$ cat config.mk
export PLATFORM = asap7
export DESIGN_NAME = fir_addr_seq
export DESIGN_NICKNAME = d
export VERILOG_FILES = /design/src/rtl/fir_pkg.sv /design/src/rtl/fir_delay_line.sv /design/src/rtl/fir_addr_seq.sv
export SDC_FILE = /design/constraint.sdc
export NUM_CORES = 1
export LEC_CHECK = 0
export BUFFER_PORTS_ARGS = -buffer_cell BUFx2_ASAP7_75t_R
export CORE_MARGIN = 1.5
export CORE_UTILIZATION = 55
export CORNER = TC
export DETAILED_ROUTE_END_ITERATION = 10
export HOLD_SLACK_MARGIN = 12.0
export PLACE_DENSITY = 0.82
export SLEW_MARGIN = 40
export SYNTH_ARGS = -nofsm -noshare
export SYNTH_HDL_FRONTEND = slang
export SYNTH_SLANG_ARGS = --single-unit
$ cat constraint.sdc
# times in ps, capacitances in fF
create_clock -name clk -period 350 [get_ports clk]
set_input_delay 35 -clock clk [delete_from_list [all_inputs] [get_ports clk]]
set_output_delay 35 -clock clk [all_outputs]
set_load 10 [all_outputs]
$ cat src/rtl/fir_pkg.sv
// Shared types and defaults for the FIR address sequencer.
// Holds the FSM state encoding, parameter defaults and the modular
// subtract used to walk the circular sample buffer backwards.
package fir_pkg;

  localparam int TAPS_DEF = 32;
  localparam int AW_DEF   = 5;
  localparam int LAT_DEF  = 1;

  typedef enum logic [2:0] {
    IDLE  = 3'd0,
    WRITE = 3'd1,
    CALC  = 3'd2,
    DRAIN = 3'd3,
    DONE  = 3'd4
  } state_t;

  // (a - b) mod m for a, b < m; avoids a divider for non-power-of-two m.
  function automatic int unsigned wrap_sub(input int unsigned a,
                                           input int unsigned b,
                                           input int unsigned m);
    if (a >= b) begin
      return a - b;
    end
    return a + m - b;
  endfunction

endpackage

$ cat src/rtl/fir_delay_line.sv
// LAT-deep 1-bit shift register aligning mac_en with the index-register output.
// Latency: exactly LAT cycles (LAT = 0 is a wire).
// Backpressure: none; shifts every cycle, cleared asynchronously by rst.
module fir_delay_line #(
  parameter int LAT = 1
) (
  input  logic clk,
  input  logic rst,
  input  logic d,
  output logic q
);

  generate
    if (LAT == 0) begin : g_pass
      assign q = d;
    end else begin : g_sr
      logic [LAT-1:0] sr;

      // Shift ld in at bit 0; the oldest sample leaves at the top bit.
      always_ff @(posedge clk or negedge rst) begin
        if (!rst) begin
          sr <= '0;
        end else begin
          sr <= (sr << 1) | LAT'(d);
        end
      end

      assign q = sr[LAT-1];
    end
  endgenerate

endmodule

$ cat src/rtl/fir_addr_seq.sv
// FIR control sequencer: writes one sample, then walks all taps driving ld/rd_addr/coef_addr and aligned MAC control.
// Latency: out_valid rises TAPS+2+LAT cycles after the input handshake.
// Backpressure: in_ready only in IDLE; out_valid holds in DONE until out_ready.
module fir_addr_seq
  import fir_pkg::*;
#(
  parameter int TAPS = TAPS_DEF,
  parameter int AW   = AW_DEF,
  parameter int LAT  = LAT_DEF
) (
  input  logic          clk,
  input  logic          rst,
  input  logic          in_valid,
  output logic          in_ready,
  output logic          wr_en,
  output logic [AW-1:0] wr_addr,
  output logic          ld,
  output logic [AW-1:0] rd_addr,
  output logic [AW-1:0] coef_addr,
  output logic          mac_clr,
  output logic          mac_en,
  output logic          out_valid,
  input  logic          out_ready
);

  localparam logic [AW-1:0] TAP_LAST   = AW'(TAPS - 1);
  localparam logic [1:0]    DRAIN_LAST = (LAT > 0) ? 2'(LAT - 1) : 2'd0;

  state_t        state;
  state_t        state_nxt;
  logic [AW-1:0] wptr;
  logic [AW-1:0] tap;
  logic [1:0]    drain_cnt;
  logic [AW-1:0] rd_hold;
  logic [AW-1:0] rd_cur;

  // Newest sample sits at wptr; tap k reads the sample k steps older.
  assign rd_cur = AW'(wrap_sub(32'(wptr), 32'(tap), 32'(TAPS)));

  // State register.
  always_ff @(posedge clk or negedge rst) begin
    if (!rst) begin
      state <= IDLE;
    end else begin
      state <= state_nxt;
    end
  end

  // Tap, drain and write-pointer counters plus the held read address.
  always_ff @(posedge clk or negedge rst) begin
    if (!rst) begin
      wptr      <= '0;
      tap       <= '0;
      drain_cnt <= '0;
      rd_hold   <= '0;
    end else begin
      case (state)
        WRITE: begin
          tap <= '0;
        end
        CALC: begin
          rd_hold   <= rd_cur;
          drain_cnt <= '0;
          tap       <= (tap == TAP_LAST) ? '0 : tap + 1'b1;
        end
        DRAIN: begin
          drain_cnt <= drain_cnt + 1'b1;
        end
        DONE: begin
          if (out_ready) begin
            wptr <= (wptr == TAP_LAST) ? '0 : wptr + 1'b1;
          end
        end
        default: begin
        end
      endcase
    end
  end

  // Next-state and Moore output decode; in_ready is the only rst-gated term.
  always_comb begin
    state_nxt = state;
    in_ready  = 1'b0;
    wr_en     = 1'b0;
    wr_addr   = '0;
    ld        = 1'b0;
    rd_addr   = rd_hold;
    coef_addr = '0;
    mac_clr   = 1'b0;
    out_valid = 1'b0;

    case (state)
      IDLE: begin
        in_ready = rst;
        if (in_valid) begin
          state_nxt = WRITE;
        end
      end
      WRITE: begin
        wr_en     = 1'b1;
        wr_addr   = wptr;
        mac_clr   = 1'b1;
        state_nxt = CALC;
      end
      CALC: begin
        ld        = 1'b1;
        rd_addr   = rd_cur;
        coef_addr = tap;
        if (tap == TAP_LAST) begin
          state_nxt = (LAT == 0) ? DONE : DRAIN;
        end
      end
      DRAIN: begin
        if (drain_cnt == DRAIN_LAST) begin
          state_nxt = DONE;
        end
      end
      DONE: begin
        out_valid = 1'b1;
        if (out_ready) begin
          state_nxt = IDLE;
        end
      end
      default: begin
        state_nxt = IDLE;
      end
    endcase
  end

  fir_delay_line #(
    .LAT(LAT)
  ) u_delay (
    .clk(clk),
    .rst(rst),
    .d  (ld),
    .q  (mac_en)
  );

endmodule

==> results of run 1 <==
## sequential cells by signal (all words and copies together), names as in the netlist
name       cells
drain_cnt      2
state          3
wptr           5
tap            5
u_delay.q      1
rd_hold        5
## critical path, delay by kind of cell (launching register included)
| family | cells | cell delay [ps] |
|---|---|---|
| AO/OA/AOI/OAI | 1 | 25 |
| XOR/XNOR | 1 | 34 |
| adder cells (fa/ha/maj) | 3 | 87 |
| buffers and inverters | 2 | 40 |
| flip-flops | 1 | 71 |
| AND/OR/NAND/NOR | 1 | 13 |
## cells in the final DEF (no fill, tap or decap), types with 7 or more instances in the layout
cell / instances
BUFx2: 28
DFFASRHQNx1: 21
TIEHIx1: 21
INVx1: 13
AO21x1: 12
BUFx3: 12
NOR2x1: 11
AND3x1: 8
XNOR2x2: 7
## cell families after synthesis
group,after synthesis
AOI/OAI and AO/OA,29
xor gates and xnor gates,10
DFF,21
buffers and inverters,21
other,1
and+or+nand+nor,40
adders and majority gates,3
## per-layer routing
metal | up-vias | part of all wire, % | track usage [%]
M1 | 499 | - | -
M2 | 751 | 36 | 12.1
M3 | 66 | 50 | 11.4
M4 | 14 | 11 | 2.86
M5 | 0 | 1.7 | 1.45
M6 | 0 | 0 | 0
M7 | - | 0 | 0
## path summary, 6_finish.rpt
kind	from	end	slack, ps	cells past startpoint
worst max-delay path	tap[0]	rd_addr[4]	-4	8
worst min-delay path	out_ready	wptr[0]	20	3
worst max register to register	state[0]	wptr[4]	68	7
worst min register to register	rd_hold[1]	rd_hold[1]	55	1
max in group asynchronous	rst	state[1]	295	3
min in group asynchronous	rst	u_delay.q	27	3
## cell type report
type / count / area, um^2
multi-input cells: 82 / 8.84
inverters: 16 / 0.744
well taps: 40 / 1.17
fillers: 162 / 7.61
clock buffers: 4 / 0.292
repair buffers: 38 / 3.09
tie cells: 21 / 0.919
flip-flops and latches: 21 / 7.96
## Yosys cell counts
| cell | instances | share of area (%) |
|---|---|---|
| DFFASRHQNx1 | 21 | 44 |
| INVx1 | 15 | 3.6 |
| AO21x1 | 12 | 5.8 |
| NOR2x1 | 11 | 5.3 |
| AND3x1 | 8 | 3.9 |
| XNOR2x2 | 7 | 6.2 |
| AND2x2 | 6 | 2.9 |
| OA21x2 | 6 | 3.4 |
| OR3x1 | 5 | 2.4 |
| OA211x2 | 4 | 2.6 |
| NAND2x1 | 3 | 1.5 |
| OAI21x1 | 3 | 1.9 |
| AND4x2 | 2 | 1.3 |
| BUFx2 | 2 | 0.81 |
| BUFx3 | 2 | 0.97 |
| MAJx2 | 2 | 1.5 |
| NAND2x2 | 2 | 1.6 |
| XOR2x2 | 2 | 1.8 |
| AND2x4 | 1 | 0.81 |
| AO22x1 | 1 | 0.73 |
| AO32x1 | 1 | 0.65 |
| AOI21x1 | 1 | 0.65 |
| BUFx6f | 1 | 0.81 |
| FAx1 | 1 | 1.1 |
| INVx2 | 1 | 0.32 |
| OA22x2 | 1 | 0.81 |
| OR2x2 | 1 | 0.49 |
| OR4x2 | 1 | 0.65 |
| TIEHIx1 | 1 | 0.24 |
| XOR2x1 | 1 | 0.97 |
## power groups by stage
stage                     Clock (mW)  Combinational (mW)  Sequential, mW
final                         0.0334               0.439           0.144
after global routing          0.0353               0.454           0.146
after detailed placement           0               0.402           0.152
after floorplan                    0               0.348           0.145
after CTS                     0.0336               0.424           0.146
after global placement             0               0.399           0.151
## per-stage QoR
step                std cells  cell area [um^2]  TNS [ps]  setup slack (ps)  hold WS [ps]
finish                    222              23.0     -3.98             -3.98          19.7
global route              222              23.0     -23.4             -15.5          18.2
CTS                       218              22.6     -5.92             -5.92          19.7
detailed placement        208              21.7         0              23.9          52.4
global placement          208              21.7         0              28.7          51.8
floorplan                 145              18.9         0              24.7          13.8
## what timing repair did
action,4_1_cts,5_1_grt
endpoints found under the hold margin,21,0
setup buffers,4,4
resized for setup,5,3
pin swaps,4,1
setup endpoints to repair,3,5
hold buffers,2,0
==> flow_summary.json, run 1 <==
{
  "synth.cell_area_um2": 18.0,
  "setup_viol": 1,
  "drtAntennaViolNets": 0,
  "critPathCaptureType": "output pin",
  "synth_fa_ha_area_share_pct": 2.59,
  "wl_m4_um": 39,
  "rsz0062_at_grt": "true",
  "clockPowerShare_pct": 5.4,
  "synth_comb_area_leader": "simple AND/OR/NAND/NOR gates",
  "layout_setup_ws_ps": -3.98,
  "cp.required_ps": 315,
  "arrival_ps": 319,
  "port_buffers": 24,
  "core_um2": 30.6,
  "netSwitchingFraction_pct": 51.2,
  "total_power_mw": 0.616,
  "syn_inst": 125,
  "antenna-diode-count": 0,
  "clk_pin_slew_worst_paths_ps": 35,
  "synthXorXnorAreaFrac_pct": 8.98,
  "yosysSeqAreaShare_pct": 44.2,
  "path_max_fanout": 2,
  "cp-start-kind": "flip-flop",
  "power_density_nw_per_um2": 26800,
  "critPathKind": "flip-flop to output pin",
  "worst_pin_slew_ps": 91.7,
  "path_cells": "INVx2 -> NAND2x1 -> FAx1 -> MAJx2 -> MAJx2 -> XNOR2x2 -> AO21x1 -> BUFx6f",
  "min_period_ps": 354,
  "pwr-share-comb_pct": 71.2,
  "synth_compound_area_share_pct": 16.6,
  "fin_skew_ps": 3.82,
  "area_growth_pct": 27.7,
  "irDropWorstVdd_uv": 15100,
  "wl_m3_um": 177,
  "finalCritPeriodShare_pct": 101,
  "cap_violations": 0,
  "max_clock_freq_ghz": 2.83,
  "wl_m2_um": 127,
  "status": "finished, violations left",
  "wl_per_cell_um": 1.58,
  "synth_seq_cells": 21,
  "failed_checks": "setup timing",
  "avgSynthCellArea_um2": 0.144,
  "die_x_um": 8.72,
  "firstDrtPassIters": 2,
  "crit_top_cell": "MAJx2",
  "numCtsBuffers": 3,
  "yosysWarnings": 1,
  "overflow": 0,
  "cts_root_buf": "BUFx2",
  "clock_latency_ps": 47,
  "cts_sinks": 21,
  "h-tree-depth": 1,
  "place.gp.congestion": 0.515,
  "critPathMaxStageDelay_ps": 71,
  "fin_util_pct": 75.1,
  "start_util_pct": 58.9,
  "max_slew_margin_pct": 71.4,
  "dp_hpwl_um": 257,
  "grt_usage_pct": 5.68,
  "synth_simple_gate_area_share_pct": 20.9,
  "clk_path_buf_depth": 2,
  "hold_class": "primary input to flip-flop",
  "slew_violations": 0,
  "power_frac_seq_pct": 23.4,
  "grt_max_degree": 22,
  "vias": 1330,
  "grt_pass1_wl_um": 571,
  "p_int_mw": 0.301,
  "num_rows": 20,
  "cts_tree": "done",
  "finalNetCount": 188,
  "hold_viol": 0,
  "drc_errors": 0,
  "power.switching_mw": 0.315,
  "drtIter0Drc": 25,
  "dieArea_um2": 76.1,
  "synth.distinct_cells": 30,
  "ios": 25,
  "routed_wl_um": 351,
  "p_leak_nw": 16.6,
  "drive_gt1_share_pct": 44.0,
  "die_y_um": 8.72,
  "crit_path_top_delay_cell": "DFFASRHQNx1",
  "grt_pass1_vias": 1227,
  "viasPerCell": 5.99
}
No activity file was read; power rests on OpenSTA's default activity.
==> run 2, diff against run 1 <==
Settings changed: CELL_PAD_IN_SITES_DETAIL_PLACEMENT set to 0, CELL_PAD_IN_SITES_GLOBAL_PLACEMENT set to 1, CORE_UTILIZATION 55 to 44, SKIP_LAST_GASP set to 1.
==> flow_summary.json, run 2 (same netlist as run 1, synthesis figures left out) <==
{
  "layout_common_cells": "26 x BUFx2, 21 x DFFASRHQNx1, 21 x TIEHIx1",
  "cts_sinks": 21,
  "hold_class": "primary input to async pin",
  "rsz0062_at_grt": "true",
  "clk_pin_slew_worst_paths_ps": 40,
  "fin_skew_ps": 6.07,
  "cp-start-kind": "flip-flop",
  "place.gp.congestion": 0.508,
  "slew_violations": 0,
  "status": "finished, violations left",
  "clk_path_buf_depth": 2,
  "drtAntennaViolNets": 0,
  "drtIter0Drc": 42,
  "worst_pin_slew_ps": 70.9,
  "final_common_cell": "BUFx2",
  "setup_viol": 1,
  "critPathKind": "flip-flop to output pin",
  "die_y_um": 9.40,
  "grt_max_degree": 22,
  "grt_pass1_wl_um": 576,
  "hold_viol": 0,
  "dp_hpwl_um": 266,
  "wl_per_cell_um": 1.57,
  "failed_checks": "setup timing",
  "power_density_nw_per_um2": 26900,
  "ios": 25,
  "viasPerCell": 5.74,
  "h-tree-depth": 1,
  "vias": 1304,
  "largest_registers": "rd_hold x5, tap x5, wptr x5",
  "clock_latency_ps": 49,
  "max_slew_margin_pct": 77.8,
  "dieArea_um2": 88.3,
  "cp.required_ps": 315,
  "grt_usage_pct": 5.08,
  "antenna-diode-count": 0,
  "core_um2": 39.6,
  "grt_pass1_vias": 1203,
  "port_buffers": 24,
  "critPathCaptureType": "output pin",
  "irDropWorstVdd_uv": 6400,
  "fin_util_pct": 58.7,
  "arrival_ps": 321,
  "drc_errors": 0,
  "overflow": 0,
  "fin_tns_setup_ps": -6.08,
  "area_growth_pct": 29.0,
  "numCtsBuffers": 3,
  "start_util_pct": 45.5,
  "cts_root_buf": "BUFx2",
  "die_x_um": 9.40,
  "routed_wl_um": 356,
  "drive_gt1_share_pct": 43.6,
  "finalNetCount": 187,
  "p_leak_nw": 16.7,
  "cap_violations": 0,
  "min_period_ps": 356,
  "cts_tree": "done",
  "num_rows": 23,
  "layout_setup_ws_ps": -6.08,
  "max_clock_freq_ghz": 2.81,
  "finalCritPeriodShare_pct": 102,
  "firstDrtPassIters": 2,
  "path_max_fanout": 2
}
## run 2: cell count changes in the layout (fill, tap and decap cells not counted), sizes merged
cell,delta
BUF,-1
## run 2: cell type report
cell class / instances / area (um^2)
Clock buffer: 4 / 0.423
Inverter: 16 / 0.744
Timing Repair Buffer: 37 / 3.02
Tap cell: 46 / 1.34
Sequential cell: 21 / 7.96
Tie cell: 21 / 0.919
Multi-Input combinational cell: 82 / 8.84
Fill cell: 228 / 16.3
## run 2: metal layers
layer	wire [um]	part of all wire [%]	track usage, %
M2	140	39	11.4
M3	175	49	9.93
M4	32	9.0	2.08
M5	8	2.2	1.34
M6	0	0	0
M7	0	0	0
## run 2: path summary, 6_finish.rpt
kind                                  from          to  slack [ps]  cells past startpoint
worst max register to register    state[0]     wptr[4]          72                      7
worst min-delay path                   rst     wptr[4]          17                      3
worst max-delay path                tap[0]  rd_addr[4]          -6                      8
max in group asynchronous              rst    state[0]         307                      3
worst min register to register  rd_hold[1]  rd_hold[1]          55                      1
min in group clk                 out_ready     wptr[0]          20                      3
## run 2: worst max-delay path: stages (launching register included)
cell         delay (ps)
DFFASRHQNx1          71
INVx2                15
NAND2x1              13
FAx1                 33
MAJx2                32
MAJx2                23
XNOR2x2              34
AO21x1               25
BUFx6f               25
## run 2: through the flow
stage | power (mW) | setup WS (ps) | instance area [um^2] | instances | hold slack [ps]
after floorplan | 0.493 | 24.7 | 18.9 | 145 | 13.8
after global placement | 0.553 | 28.1 | 22.0 | 215 | 55.8
after detailed placement | 0.556 | 20.8 | 22.0 | 215 | 57.0
after CTS | 0.617 | -8.67 | 22.9 | 224 | 18.4
after global routing | 0.646 | -15.0 | 23.2 | 227 | 17.3
final | 0.625 | -6.08 | 23.2 | 227 | 16.9
## run 2: repair_timing
item | 4_1_cts | 5_1_grt
hold buffers | 1 | 0
resized for setup | 5 | 3
pin swaps | 3 | 1
setup buffers | 4 | 3
hold endpoints to repair | 21 | 0
endpoints found under the setup margin | 3 | 5
## run 2: power by group
group / internal, mW / switching [mW] / total [mW] / leakage (nW)
logic: 0.175 / 0.261 / 0.436 / 12.7
clock network: 0.0208 / 0.0223 / 0.0432 / 0.512
registers: 0.114 / 0.0321 / 0.146 / 3.53
total: 0.310 / 0.316 / 0.625 / 16.7
